This run uses the IHP SG13G2 PDK with a modified .lib file. The gates' delay, capacitance and power values were changed, so the results differ from those of the original IHP SG13G2. The other PDK files (.lef, .gds, wire RC) are unchanged.

==> config.mk <==
export PLATFORM = ihp-sg13g2
export DESIGN_NAME = regfile_write_bank
export DESIGN_NICKNAME = d
export VERILOG_FILES = /design/src/rtl/regfile_write_bank.sv
export SDC_FILE = /design/constraint.sdc
export NUM_CORES = 2
export LEC_CHECK = 0
export ABC_CLOCK_PERIOD_IN_PS = 1300
export BUFFER_PORTS_ARGS = -buffer_cell sg13g2_buf_2
export CORE_MARGIN = 20
export CORE_UTILIZATION = 45
export CTS_CLUSTER_SIZE = 8
export DETAILED_ROUTE_END_ITERATION = 6
export LIB_FILES = /design/modified/sg13g2_stdcell_typ_1p20V_25C.lib
export PLACE_DENSITY_LB_ADDON = 0.2
export SYNTH_ARGS = -nofsm -noshare
export SYNTH_HDL_FRONTEND = slang
export SYNTH_SLANG_ARGS = --single-unit
==> constraint.sdc <==
create_clock -name clk -period 1.3 [get_ports clk]
set_input_delay 0.26 -clock clk [delete_from_list [all_inputs] [get_ports clk]]
set_output_delay 0.26 -clock clk [all_outputs]
set_load 0.02 [all_outputs]
==> src/rtl/regfile_write_bank.sv <==
// Register-file write bank: 32 x DATA_W storage, busy-bit scoreboard, write pulse/count/error status.
// Optional macro REGFILE_WRITE_BYPASS_EN makes regs_flat/busy show the in-flight write combinationally.
module regfile_write_bank #(
    parameter int DATA_W = 32,
    parameter int NREG   = 32,
    parameter int ADDR_W = 5
) (
    input  logic                   clk,
    input  logic                   reset_n,
    input  logic                   wr_en,
    input  logic [ADDR_W-1:0]      wr_addr,
    input  logic [DATA_W-1:0]      wr_data,
    input  logic                   set_en,
    input  logic [ADDR_W-1:0]      set_addr,
    output logic [NREG*DATA_W-1:0] regs_flat,
    output logic [NREG-1:0]        busy,
    output logic [NREG-1:0]        wr_onehot,
    output logic [15:0]            wr_count,
    output logic                   err_unowned
);

    logic [DATA_W-1:0] regs_q [NREG];
    logic [DATA_W-1:0] regs_d [NREG];
    logic [NREG-1:0]   busy_q, busy_d;
    logic [NREG-1:0]   wr_onehot_q, wr_onehot_d;
    logic [15:0]       wr_count_q, wr_count_d;
    logic              err_unowned_q, err_unowned_d;
    logic [NREG-1:0]   dec;
    logic              wr_hit;

    always_comb begin
        dec = '0;
        if (wr_en) dec[wr_addr] = 1'b1;
        wr_hit = wr_en && (wr_addr != '0);

        regs_d        = regs_q;
        busy_d        = busy_q;
        wr_onehot_d   = '0;
        wr_count_d    = wr_count_q;
        err_unowned_d = err_unowned_q;

        if (wr_hit) begin
            regs_d[wr_addr] = wr_data;
            wr_onehot_d     = dec;
            wr_count_d      = wr_count_q + 16'd1;
            busy_d[wr_addr] = 1'b0;
            if (!busy_q[wr_addr]) err_unowned_d = 1'b1;
        end
        // A set applied after the clear lets a new producer keep ownership.
        if (set_en && (set_addr != '0)) busy_d[set_addr] = 1'b1;

        regs_d[0] = '0;
        busy_d[0] = 1'b0;
    end

    always_ff @(posedge clk or negedge reset_n) begin
        if (!reset_n) begin
            for (int i = 0; i < NREG; i++) regs_q[i] <= '0;
            busy_q        <= '0;
            wr_onehot_q   <= '0;
            wr_count_q    <= '0;
            err_unowned_q <= 1'b0;
        end else begin
            for (int i = 0; i < NREG; i++) regs_q[i] <= regs_d[i];
            busy_q        <= busy_d;
            wr_onehot_q   <= wr_onehot_d;
            wr_count_q    <= wr_count_d;
            err_unowned_q <= err_unowned_d;
        end
    end

`ifdef REGFILE_WRITE_BYPASS_EN
    // Reset also suppresses the write-through so outputs read zero while reset is held.
    logic byp;
    assign byp = wr_hit && reset_n;
`endif

    for (genvar gi = 0; gi < NREG; gi++) begin : g_out
`ifdef REGFILE_WRITE_BYPASS_EN
        logic sel;
        assign sel = byp && (wr_addr == ADDR_W'(gi));
        assign regs_flat[gi*DATA_W +: DATA_W] = sel ? wr_data : regs_q[gi];
        assign busy[gi] = busy_q[gi] &&
                          !(sel && !(set_en && (set_addr == ADDR_W'(gi))));
`else
        assign regs_flat[gi*DATA_W +: DATA_W] = regs_q[gi];
        assign busy[gi] = busy_q[gi];
`endif
    end

    assign wr_onehot   = wr_onehot_q;
    assign wr_count    = wr_count_q;
    assign err_unowned = err_unowned_q;

endmodule

==> ihp-sg13g2_excerpts/config.mk <==
# Excerpt of ihp-sg13g2/config.mk
# A value set with ?= is a default, which the design's own settings replace.
export DONT_USE_CELLS += \
sg13g2_lgcp_1 \
sg13g2_sighold \
sg13g2_slgcp_1 \
sg13g2_dfrbp_2
export IO_PLACER_V ?= Metal2
export IO_PLACER_H ?= Metal3
export MIN_ROUTING_LAYER    ?= Metal2
export MAX_ROUTING_LAYER    ?= Metal5
==> ihp-sg13g2_excerpts/tech.lef <==
# Excerpt of ihp-sg13g2/lef/sg13g2_tech.lef
LAYER Metal2
  TYPE ROUTING ;
  DIRECTION VERTICAL ;
  PITCH 0.48 ;
  WIDTH 0.20 ;
END Metal2
LAYER Metal3
  TYPE ROUTING ;
  DIRECTION HORIZONTAL ;
  PITCH 0.42 ;
  WIDTH 0.20 ;
END Metal3
LAYER Metal4
  TYPE ROUTING ;
  DIRECTION VERTICAL ;
  PITCH 0.48 ;
  WIDTH 0.20 ;
END Metal4
LAYER Metal5
  TYPE ROUTING ;
  DIRECTION HORIZONTAL ;
  PITCH 0.42 ;
  WIDTH 0.20 ;
END Metal5
# Excerpt of ihp-sg13g2/lef/sg13g2_stdcell.lef
SITE CoreSite
  CLASS CORE ;
  SIZE 0.48 BY 3.78 ;
END CoreSite
==> ihp-sg13g2_excerpts/setRC.tcl <==
# Excerpt of ihp-sg13g2/setRC.tcl
# kohm/um and pF/um, for estimates until the routed wires are extracted.
set_layer_rc -layer Metal2 -resistance 2.53519E-03 -capacitance 1.69121E-04
set_layer_rc -layer Metal3 -resistance 1.54329E-03 -capacitance 1.82832E-04
set_layer_rc -layer Metal4 -resistance 6.31424E-04 -capacitance 1.66454E-04
set_layer_rc -layer Metal5 -resistance 6.84051E-04 -capacitance 8.57431E-05
set_wire_rc -signal -resistance 2.07259E-03 -capacitance 1.73072E-04
set_wire_rc -clock -resistance 2.48603E-03 -capacitance 1.44812E-04
==> ihp-sg13g2_excerpts/modified/cells.lib <==
/* Modified .lib (not the original IHP SG13G2 values) */
/* Excerpt of the modified library that the flow read. It holds, for a selection of cell families,
   the type with the most instances after synthesis. It also covers part of the worst setup path
   after synthesis. Delay tables are given for some arcs of that path, cut to the rows and columns
   near its slews and loads. Of an arc's conditions, only those that set its delay on the path are
   kept. Further tables are examples, with their first few index points only. Other cells,
   attributes and tables are omitted. */
/* /design/modified/sg13g2_stdcell_typ_1p20V_25C.lib (modified) */
library (sg13g2_stdcell_typ_1p20V_25C) {
  delay_model : table_lookup;
  capacitive_load_unit (1,pf);
  leakage_power_unit : "1pW";
  time_unit : "1ns";
  voltage_unit : "1V";
  nom_voltage : 1.2;
  power_lut_template (POWER_7x7ds1) {
    variable_1 : input_transition_time;
    variable_2 : total_output_net_capacitance;
  }
  lu_table_template (TIMING_DELAY_7x7ds1) {
    variable_1 : input_net_transition;
    variable_2 : total_output_net_capacitance;
  }
  power_lut_template (passive_POWER_7x1ds1) {
    variable_1 : input_transition_time;
  }
  cell (sg13g2_a21oi_1) {
    area : 9.072;
    cell_leakage_power : 127.069;
    pin (Y) {
      direction : "output";
      function : "!((A1*A2)+B1)";
      max_capacitance : 0.3;
      timing () {
        related_pin : "A1";
        timing_sense : negative_unate;
        timing_type : combinational;
        cell_rise (TIMING_DELAY_7x7ds1) {
          index_1 ("0.0186, 0.0966, 0.174");
          index_2 ("0.001, 0.0234");
          values ( \
            "0.0450338, 0.171555", \
            "0.0697419, 0.202716", \
            "0.0832671, 0.228914" \
          );
        }
      }
    }
    pin (A1) {
      direction : "input";
      capacitance : 0.00304406;
    }
    pin (A2) {
      direction : "input";
      capacitance : 0.00307998;
    }
    pin (B1) {
      direction : "input";
      capacitance : 0.00290707;
    }
  }
  cell (sg13g2_and2_2) {
    area : 10.8864;
    pin (X) {
      direction : "output";
      function : "(A*B)";
      max_capacitance : 0.6;
      timing () {
        related_pin : "A";
        timing_sense : positive_unate;
        timing_type : combinational;
        cell_rise (TIMING_DELAY_7x7ds1) {
          index_1 ("0.174, 0.3294");
          index_2 ("0.001, 0.0468, 0.078");
          values ( \
            "0.128576, 0.200285, 0.23955", \
            "0.16238, 0.237505, 0.27636" \
          );
        }
      }
    }
    pin (A) {
      direction : "input";
      capacitance : 0.00271634;
    }
    pin (B) {
      direction : "input";
      capacitance : 0.00273195;
    }
  }
  cell (sg13g2_and4_1) {
    area : 14.5152;
    cell_leakage_power : 220.268;
    pin (X) {
      direction : "output";
      function : "(A*B*C*D)";
      max_capacitance : 0.3;
    }
    pin (A) {
      direction : "input";
      capacitance : 0.00253565;
    }
    pin (B) {
      direction : "input";
      capacitance : 0.0026705;
    }
    pin (C) {
      direction : "input";
      capacitance : 0.00266557;
    }
    pin (D) {
      direction : "input";
      capacitance : 0.00267409;
    }
  }
  cell (sg13g2_buf_1) {
    area : 7.2576;
    cell_leakage_power : 148.928;
    pin (X) {
      direction : "output";
      function : "A";
      max_capacitance : 0.3;
      timing () {
        related_pin : "A";
        timing_sense : positive_unate;
        timing_type : combinational;
        cell_rise (TIMING_DELAY_7x7ds1) {
          index_1 ("0.0186, 0.0966");
          index_2 ("0.001, 0.0234");
          values ( \
            "0.0457248, 0.10609", \
            "0.0763364, 0.13729" \
          );
        }
      }
      internal_power () {
        related_pin : "A";
        rise_power (POWER_7x7ds1) {
          index_1 ("0.0186, 0.0966, 0.174");
          index_2 ("0.001, 0.0234, 0.039");
          values ( \
            "0.00451439, 0.00483829, 0.00482997", \
            "0.00430001, 0.0045655, 0.00462617", \
            "0.00433002, 0.00452478, 0.00453159" \
          );
        }
      }
    }
    pin (A) {
      direction : "input";
      capacitance : 0.002535;
    }
  }
  cell (sg13g2_dfrbpq_1) {
    area : 48.9888;
    cell_leakage_power : 490.095;
    pin (Q) {
      direction : "output";
      function : "IQ";
      max_capacitance : 0.3;
      timing () {
        related_pin : "CLK";
        timing_sense : non_unate;
        timing_type : rising_edge;
        cell_rise (TIMING_DELAY_7x7ds1) {
          index_1 ("0.0186, 0.0966");
          index_2 ("0.0234, 0.039, 0.0648");
          values ( \
            "0.261436, 0.312549, 0.397356", \
            "0.306448, 0.357698, 0.442082" \
          );
        }
      }
    }
    pin (CLK) {
      direction : "input";
      capacitance : 0.00332362;
      internal_power () {
        rise_power (passive_POWER_7x1ds1) {
          index_1 ("0.0186, 0.0966, 0.174");
          values ( \
            "0.0104945, 0.0101275, 0.0101526" \
          );
        }
      }
    }
    pin (D) {
      direction : "input";
      capacitance : 0.00170354;
    }
    pin (RESET_B) {
      direction : "input";
      capacitance : 0.00610399;
    }
    ff (IQ,IQN) {
      clear : "RESET_B'";
      clocked_on : "CLK";
      next_state : "D";
    }
  }
  cell (sg13g2_inv_1) {
    area : 5.4432;
    cell_leakage_power : 79.384;
    pin (Y) {
      direction : "output";
      function : "!(A)";
      max_capacitance : 0.3;
      timing () {
        related_pin : "A";
        timing_sense : negative_unate;
        timing_type : combinational;
        cell_rise (TIMING_DELAY_7x7ds1) {
          index_1 ("0.0186, 0.0966");
          index_2 ("0.001, 0.0234");
          values ( \
            "0.0224155, 0.0925376", \
            "0.0434184, 0.138843" \
          );
        }
      }
    }
    pin (A) {
      direction : "input";
      capacitance : 0.00338359;
    }
  }
  cell (sg13g2_mux2_1) {
    area : 18.144;
    cell_leakage_power : 460.654;
    pin (X) {
      direction : "output";
      function : "(!S*A0)+(S*A1)";
      max_capacitance : 0.3;
      timing () {
        related_pin : "A0";
        timing_sense : positive_unate;
        timing_type : combinational;
        cell_rise (TIMING_DELAY_7x7ds1) {
          index_1 ("0.0186, 0.0966");
          index_2 ("0.001, 0.0234, 0.039");
          values ( \
            "0.0653205, 0.123709, 0.160411", \
            "0.0946831, 0.153347, 0.190128" \
          );
        }
      }
      internal_power () {
        related_pin : "S";
        rise_power (POWER_7x7ds1) {
          index_1 ("0.0186, 0.0966, 0.174");
          index_2 ("0.001, 0.0234");
          values ( \
            "0.00735218, 0.00766047", \
            "0.0072782, 0.00757085", \
            "0.00725293, 0.00748823" \
          );
        }
      }
    }
    pin (A0) {
      direction : "input";
      capacitance : 0.00380935;
    }
    pin (A1) {
      direction : "input";
      capacitance : 0.00395192;
    }
    pin (S) {
      direction : "input";
      capacitance : 0.00691892;
    }
  }
  cell (sg13g2_nand2_1) {
    area : 7.2576;
    cell_leakage_power : 74.746;
    pin (Y) {
      direction : "output";
      function : "!(A*B)";
      max_capacitance : 0.3;
    }
    pin (A) {
      direction : "input";
      capacitance : 0.00285707;
    }
    pin (B) {
      direction : "input";
      capacitance : 0.00294834;
    }
  }
  cell (sg13g2_nand4_1) {
    area : 10.8864;
    pin (Y) {
      direction : "output";
      function : "!(A*B*C*D)";
      max_capacitance : 0.3;
      timing () {
        related_pin : "D";
        timing_sense : negative_unate;
        timing_type : combinational;
        cell_fall (TIMING_DELAY_7x7ds1) {
          index_1 ("0.0186, 0.0966, 0.174");
          index_2 ("0.001, 0.0234, 0.039");
          values ( \
            "0.0995476, 0.313068, 0.460127", \
            "0.130553, 0.347982, 0.495474", \
            "0.1518, 0.376123, 0.524261" \
          );
        }
      }
    }
    pin (A) {
      direction : "input";
      capacitance : 0.00284232;
    }
    pin (B) {
      direction : "input";
      capacitance : 0.00298024;
    }
    pin (C) {
      direction : "input";
      capacitance : 0.00299878;
    }
    pin (D) {
      direction : "input";
      capacitance : 0.00296935;
    }
  }
  cell (sg13g2_nor2_1) {
    area : 7.2576;
    cell_leakage_power : 87.8989;
    pin (Y) {
      direction : "output";
      function : "!(A+B)";
      max_capacitance : 0.3;
    }
    pin (A) {
      direction : "input";
      capacitance : 0.00456102;
    }
    pin (B) {
      direction : "input";
      capacitance : 0.00437859;
    }
  }
  cell (sg13g2_nor3_2) {
    area : 16.3296;
    pin (Y) {
      direction : "output";
      function : "!(A+B+C)";
      max_capacitance : 0.6;
      timing () {
        related_pin : "B";
        timing_sense : negative_unate;
        timing_type : combinational;
        cell_rise (TIMING_DELAY_7x7ds1) {
          index_1 ("0.0966, 0.174, 0.3294");
          index_2 ("0.001, 0.0468");
          values ( \
            "0.0812117, 0.271624", \
            "0.0944625, 0.295454", \
            "0.110853, 0.340955" \
          );
        }
      }
    }
    pin (A) {
      direction : "input";
      capacitance : 0.00863954;
    }
    pin (B) {
      direction : "input";
      capacitance : 0.0086277;
    }
    pin (C) {
      direction : "input";
      capacitance : 0.00835777;
    }
  }
  cell (sg13g2_o21ai_1) {
    area : 9.072;
    cell_leakage_power : 219.087;
    pin (Y) {
      direction : "output";
      function : "!((A1+A2)*B1)";
      max_capacitance : 0.3;
      timing () {
        related_pin : "A1";
        timing_sense : negative_unate;
        timing_type : combinational;
        cell_rise (TIMING_DELAY_7x7ds1) {
          index_1 ("0.0186, 0.0966");
          index_2 ("0.001, 0.0234, 0.039");
          values ( \
            "0.0487943, 0.163248, 0.241618", \
            "0.0696043, 0.186903, 0.265481" \
          );
        }
      }
    }
    pin (A1) {
      direction : "input";
      capacitance : 0.00461902;
    }
    pin (A2) {
      direction : "input";
      capacitance : 0.00457662;
    }
    pin (B1) {
      direction : "input";
      capacitance : 0.00439719;
    }
  }
  cell (sg13g2_or2_1) {
    area : 9.072;
    cell_leakage_power : 109.15;
    pin (X) {
      direction : "output";
      function : "(A+B)";
      max_capacitance : 0.3;
      timing () {
        related_pin : "A";
        timing_sense : positive_unate;
        timing_type : combinational;
        cell_rise (TIMING_DELAY_7x7ds1) {
          index_1 ("0.0186, 0.0966, 0.174");
          index_2 ("0.001, 0.0234");
          values ( \
            "0.0467844, 0.101543", \
            "0.0776302, 0.132823", \
            "0.0975225, 0.153437" \
          );
        }
      }
    }
    pin (A) {
      direction : "input";
      capacitance : 0.00301187;
    }
    pin (B) {
      direction : "input";
      capacitance : 0.00280249;
    }
  }
  cell (sg13g2_tielo) {
    area : 7.2576;
    cell_leakage_power : 111.068;
    pin (L_LO) {
      direction : "output";
      function : "0";
    }
  }
  cell (sg13g2_xnor2_1) {
    area : 14.5152;
    cell_leakage_power : 222.034;
    pin (Y) {
      direction : "output";
      function : "!(A^B)";
      max_capacitance : 0.3;
      timing () {
        related_pin : "B";
        timing_sense : positive_unate;
        timing_type : combinational;
        when : "A";
        cell_fall (TIMING_DELAY_7x7ds1) {
          index_1 ("0.0966, 0.174");
          index_2 ("0.001, 0.0234, 0.039");
          values ( \
            "0.0862851, 0.164025, 0.217014", \
            "0.103541, 0.182241, 0.235212" \
          );
        }
      }
    }
    pin (A) {
      direction : "input";
      capacitance : 0.00826403;
    }
    pin (B) {
      direction : "input";
      capacitance : 0.00747982;
    }
  }
}
The following results are with the modified .lib, not the original.
Word level (Yosys, flattened, before mapping):

Index checks and enable logic that the tools add are counted.

* bitwise gates (word level): 5
* equality and inequality tests: 0
* divide/modulo/power cells: 0
* multipliers: 0
* reduce and logical (&&, ||, !) cells: 8
* magnitude comparators: 6
* shift-type cells: 0
* multiplexer cells: 13
* add/sub/neg operators: 1

Operator list (count)
* $bwmux W1024: 1
* $demux W32 S5: 1
* $mux W32: 5
* $and A32 B32 Y32: 1
* $not A32 Y32: 1
* $or A32 B32 Y32: 1
* $add A16 B1 Y16 const B: 1
* $lt A5 B6 Y1 const B: 2
* $demux W1 S5: 2
* $ge A5 B1 Y1 const B: 2
* $reduce_bool A5 Y1: 2
* $ge A6 B6 Y1 const B: 1
* $lt A6 B1 Y1 const B: 1
* $not A5 Y6: 1
* $bmux W1 S5: 1
* $logic_and A1 B1 Y1: 5
* $mux W1: 3
* $reduce_and A2 Y1: 1
* $not A1 Y1: 1

* memories: 0
* memory bits (read-only): 0
* bits in latches: 0
* logic and storage cells: 68
* output and inout bits: 1105
* bits in writable memories: 0
* register bits after elaboration: 1072
* input bits: 46

Logic depth before layout (Yosys ltp):

* word-level depth: 9
* gate-level depth with buffers: 10
* mapped depth without buffers: 5

Least setup slack after synthesis:

No wires, ideal clock.

* path type: reg2reg
* from: reg wr_count_q[0] (netlist: wr_count[0])
* to: reg wr_count_q[11] (netlist: wr_count[11])
* data required time: 1154 ps
* path slack: -41 ps
* arrival time: 1195 ps
* clock period less this slack: 1341 ps
* cell stages (with the launch flop): 6
* cells stage by stage: dfrbpq_1 and2_2 nand4_1 nor3_2 nand4_1 xnor2_1

* longest elaborated chain between the ends: 1

Ends and longest elaborated chain
* from (decl): line 26 `logic [15:0] wr_count_q, wr_count_d;`
* from (signal assigned): line 67 `wr_count_q <= wr_count_d;`
* $add A16 B1 Y16: line 45 `wr_count_d = wr_count_q + 16'd1;`

Every way passes these cells.
A chain may end at the register's enable or synchronous reset.

Worst setup path in the final report:

* from: reg wr_count_q[1] (netlist: wr_count[1])
* to: reg wr_count_q[11] (netlist: wr_count[11])

Same word-level chain as after synthesis.

Use of the excerpt's cells after synthesis:

Cells by type
* dfrbpq_1: count 1071, area of all instances 52467.0 sq um
* mux2_1: count 998, area of all instances 18107.7 sq um
* buf_1: count 175, area of all instances 1270.1 sq um
* o21ai_1: count 46, area of all instances 417.3 sq um
* nand2_1: count 43, area of all instances 312.1 sq um
* nor2_1: count 18, area of all instances 130.6 sq um
* inv_1: count 15, area of all instances 81.6 sq um
* xnor2_1: count 12, area of all instances 174.2 sq um
* nand4_1: count 5, area of all instances 54.4 sq um
* nor3_2: count 4, area of all instances 65.3 sq um
* and4_1: count 4, area of all instances 58.1 sq um
* or2_1: count 4, area of all instances 36.3 sq um
* a21oi_1: count 3, area of all instances 27.2 sq um
* and2_2: count 1, area of all instances 10.9 sq um
* tielo: count 1, area of all instances 7.3 sq um
* other types (18): count 205, area of all instances 2979.2 sq um
* all cells: count 2605, area of all instances 76199.3 sq um

Cell delays on the worst setup path before layout:

No wires, ideal clock.

* path type: reg2reg
* clock arrival at the launching flip-flop: 0.0000 ns

Arc by arc
* dfrbpq_1: arc CLK to Q, edges rise to rise, slew at the input 0.0000 ns, fanout 4, load 0.0345 pF, arc delay 0.2870 ns, arrival at the output 0.2870 ns
* and2_2: arc A to X, edges rise to rise, slew at the input 0.1740 ns, fanout 2, load 0.0065 pF, arc delay 0.1372 ns, arrival at the output 0.4242 ns
* nand4_1: arc D to Y, edges rise to fall, slew at the input 0.0344 ns, fanout 2, load 0.0168 pF, arc delay 0.2571 ns, arrival at the output 0.6814 ns
* nor3_2: arc B to Y, edges fall to rise, slew at the input 0.2777 ns, fanout 5, load 0.0198 pF, arc delay 0.1958 ns, arrival at the output 0.8772 ns
* nand4_1: arc D to Y, edges rise to fall, slew at the input 0.1663 ns, fanout 1, load 0.0074 pF, arc delay 0.2141 ns, arrival at the output 1.0912 ns
* xnor2_1: arc B to Y, edges fall to fall, slew at the input 0.1623 ns, fanout 1, load 0.0017 pF, arc delay 0.1034 ns, arrival at the output 1.1947 ns

* arrival time: 1.1947 ns
* data required time: 1.1538 ns
* path slack: -0.0409 ns

The following results are with the modified .lib, not the original.
==> summary.txt <==
flop-to-flop setup slack: 0.06 ns
Hold Path Depth: 2
GR Util All Layers: 0.136
Iter 0 DRT Violations: 1426
final hold vios: 0
Overflow after GRT: 0
Total Wirelength: 223000 um
CTS root buf: buf_16
Mapped Area: 76200 um^2
DRC: 0
Tcrit/Tclk final: 0.951
Fmax achieved: 0.809 GHz
RR Startpoint: wr_count[1]
Via-to-Cell Ratio: 6.31
Tap Count: 0
outcome: complete, but fails checks
Pre-antenna DRT Iters: 5
Tot Pwr: 95.5 mW
first-pass GRT wire length: 296000 um
clock period minus worst slack: 1.24 ns
die height: 452 um
TritonCTS clock tree: built
worst hold path type: in2reg
CP endpoint kind: flip-flop
Routed Antenna Nets: 0
DR WL/cell: 51.6 um
Hold Path End: regs_flat[200]
final setup fails: 0
CP Data Required Time: 1.54 ns
cells after synthesis: 2605
Worst slew margin: 0.856
Initial Utilization: 0.454
worst-case reg-to-reg path depth: 6
register area share after synthesis: 0.689
Max Slew Vio Count: 0
Worst-path clk slew: 0.02 ns
# clock sinks: 1071
Die Area: 204000 um^2
WP data arrival: 1.48 ns
P&R area growth vs syn: 32.2%
DP Area: 91900 um^2
initial antenna violation count: 0
critical path launch point type: flip-flop
Total Neg Setup Slack: 0 ns
clock latency on the worst-skew pair: 0.39 ns
chip width: 452 um
CTS max path bufs: 4
syn_area_per_cell: 29.3 um^2
ANT cells: 0
clock skew: 0.00679 ns
clock share of power: 0.295
MaxCap Viol Count: 0
Core Region: 168000 um^2
via count: 27.3k
Metal4 wire len: 5390 um
failing checks: fanout limit
Routed Metal2 length: 112000 um
Crit Path Max Fanout: 4
Gate power share: 0.146
Hold Crit Start: wr_data[8]
max-fanout violation count: 1
Worst VDD drop: 12.2 mV
fin nets: 4367
CTS Buf Count: 183
final instance area: 101000 um^2
# port buffers: 1116
Netlist cell types: 33
Metal3 WL: 106000 um
Setup CP Type: reg2reg
Detail Placement HPWL: 180000 um
Flop pwr share: 0.559
gpl congestion: 0.618
Least-Margin Pin Slew: 0.360 ns
leakage power: 8990 nW
Psw: 23.4 mW
share of cells above drive strength 1: 0.398
vias in the first global route: 29.2k
worst r2r dst: wr_count[11]
Power Internal: 72.0 mW
H-tree Lvls: 5
P per Cell Area: 948 nW/um^2
Synth Register Bits: 1071
io pins: 1151
pin count of the biggest net entering global routing: 17
switching share of total power: 0.245
# rows: 108
Ys Warns: 1
## worst max path at each step
| stage | start | endpoint | slack (ns) | cells after the start |
|---|---|---|---|---|
| after global routing | wr_count[1] | wr_count[11] | -0.005 | 6 |
| after floorplan | wr_count[0] | wr_count[11] | 0.001 | 5 |
| after global placement | wr_addr[0] | regs_flat[861] | -0.29 | 8 |
| final | wr_count[1] | wr_count[11] | 0.06 | 6 |
| after CTS | busy[9] | busy[9] | 0.007 | 2 |
| after detailed placement | wr_addr[0] | regs_flat[857] | -0.28 | 8 |
## logic make-up (layout without fill, tap and decap cells)
logic type	Yosys count	in the layout	synth area share
and+or+nand+nor	129	129	0.0151
buffers and inverters	334	2022	0.0472
muxes	1002	1002	0.240
xor gates and xnor gates	16	16	0.00305
DFF	1071	1071	0.689
AOI/OAI and AO/OA	52	52	0.00633
other	1	34	0.0000952
## worst max-delay path: stages, from the launching register on
cell and delay, ns:
dfrbpq_1 0.21, and2_2 0.10, nand4_1 0.19, buf_1 0.14, nor3_2 0.15, nand4_1 0.21
xnor2_1 0.10
## power groups by stage
stage          logic, mW  registers, mW  clock network [mW]
6_report            13.9           53.4                28.2
2_1_floorplan       3.24           55.9                   0
5_1_grt             14.6           53.8                29.4
3_3_place_gp        13.8           53.6                   0
4_1_cts             13.9           53.3                28.1
3_5_place_dp        13.9           53.5                   0
## registers in the layout (all words and copies together), names as in the netlist
register	cells
wr_count	16
busy	31
wr_onehot	31
regs_flat	992
err_unowned	1
## synth_stat cells
| library cell | instances | area (um^2) |
|---|---|---|
| nor2_1 | 18 | 131 |
| nor4_1 | 2 | 21.8 |
| or4_1 | 2 | 29.0 |
| dfrbpq_1 | 1071 | 52500 |
| nor2b_2 | 2 | 25.4 |
| nand3_1 | 13 | 118 |
| nand2_1 | 43 | 312 |
| and2_1 | 4 | 36.3 |
| buf_8 | 48 | 1130 |
| xnor2_1 | 12 | 174 |
| and4_1 | 4 | 58.1 |
| and3_1 | 1 | 12.7 |
| inv_1 | 15 | 81.6 |
| nor2_2 | 2 | 21.8 |
| tielo | 1 | 7.26 |
| a21oi_1 | 3 | 27.2 |
| nand4_1 | 5 | 54.4 |
| xor2_1 | 4 | 58.1 |
| buf_1 | 175 | 1270 |
| nor3_2 | 4 | 65.3 |
| nor2b_1 | 10 | 90.7 |
| nand2b_1 | 12 | 109 |
| buf_2 | 51 | 463 |
| a221oi_1 | 1 | 14.5 |
| and2_2 | 1 | 10.9 |
| a22oi_1 | 1 | 10.8 |
| buf_4 | 45 | 653 |
| nor3_1 | 2 | 18.1 |
| or2_1 | 4 | 36.3 |
| a21o_1 | 1 | 12.7 |
| o21ai_1 | 46 | 417 |
| mux2_1 | 998 | 18100 |
| mux4_1 | 4 | 152 |
## placed cells by master (no fill, tap or decap), drive strengths merged
| master | synthesis | final |
|---|---|---|
| a22oi | 1 | 1 |
| nand3 | 13 | 13 |
| nand2 | 43 | 43 |
| mux2 | 998 | 998 |
| or2 | 4 | 4 |
| xnor2 | 12 | 12 |
| or4 | 2 | 2 |
| dlygate4sd3 | 0 | 10 |
| tielo | 1 | 34 |
| nor4 | 2 | 2 |
| mux4 | 4 | 4 |
| nand2b | 12 | 12 |
| a21o | 1 | 1 |
| and3 | 1 | 1 |
| a221oi | 1 | 1 |
| xor2 | 4 | 4 |
| a21oi | 3 | 3 |
| buf | 319 | 1996 |
| inv | 15 | 16 |
| and4 | 4 | 4 |
| nand4 | 5 | 5 |
| o21ai | 46 | 46 |
| and2 | 5 | 5 |
| dfrbpq | 1071 | 1071 |
| nor2b | 12 | 12 |
| nor3 | 6 | 6 |
| nor2 | 20 | 20 |
## stage by stage
step           hold slack, ns  setup slack, ns  utilization  std cells
2_1_floorplan           0.365          0.00149            -       2638
3_5_place_dp            0.330           -0.275        0.548       4125
3_3_place_gp            0.313           -0.286        0.548       4124
5_1_grt               0.00800         -0.00456        0.600       4326
4_1_cts                0.0209          0.00679        0.599       4315
6_report                0.137           0.0636        0.600       4326
## repair_timing
action	in CTS	in global routing
setup endpoints to repair	0	12
hold buffers	0	10
setup buffers	0	1
endpoints found under the hold margin	0	17
resized for setup	0	9
## final cells by class
| class | instances | area (um^2) |
|---|---|---|
| Tie cell | 34 | 247 |
| Fill cell | 7766 | 67000 |
| Inverter | 15 | 81.6 |
| Timing Repair Buffer | 1817 | 19200 |
| Clock inverter | 1 | 5.44 |
| Sequential cell | 1071 | 52500 |
| Clock buffer | 189 | 8570 |
| Multi-Input combinational cell | 1199 | 20100 |
## per-layer routing
| layer | share of wire | track usage | vias to the layer above |
|---|---|---|---|
| Metal1 | - | - | 13300 |
| Metal2 | 0.50 | 0.316 | 13600 |
| Metal3 | 0.47 | 0.233 | 488 |
| Metal4 | 0.024 | 0.00221 | 2 |
| Metal5 | 0.000027 | 0 | - |
Power figures use the tool's default switching activity.
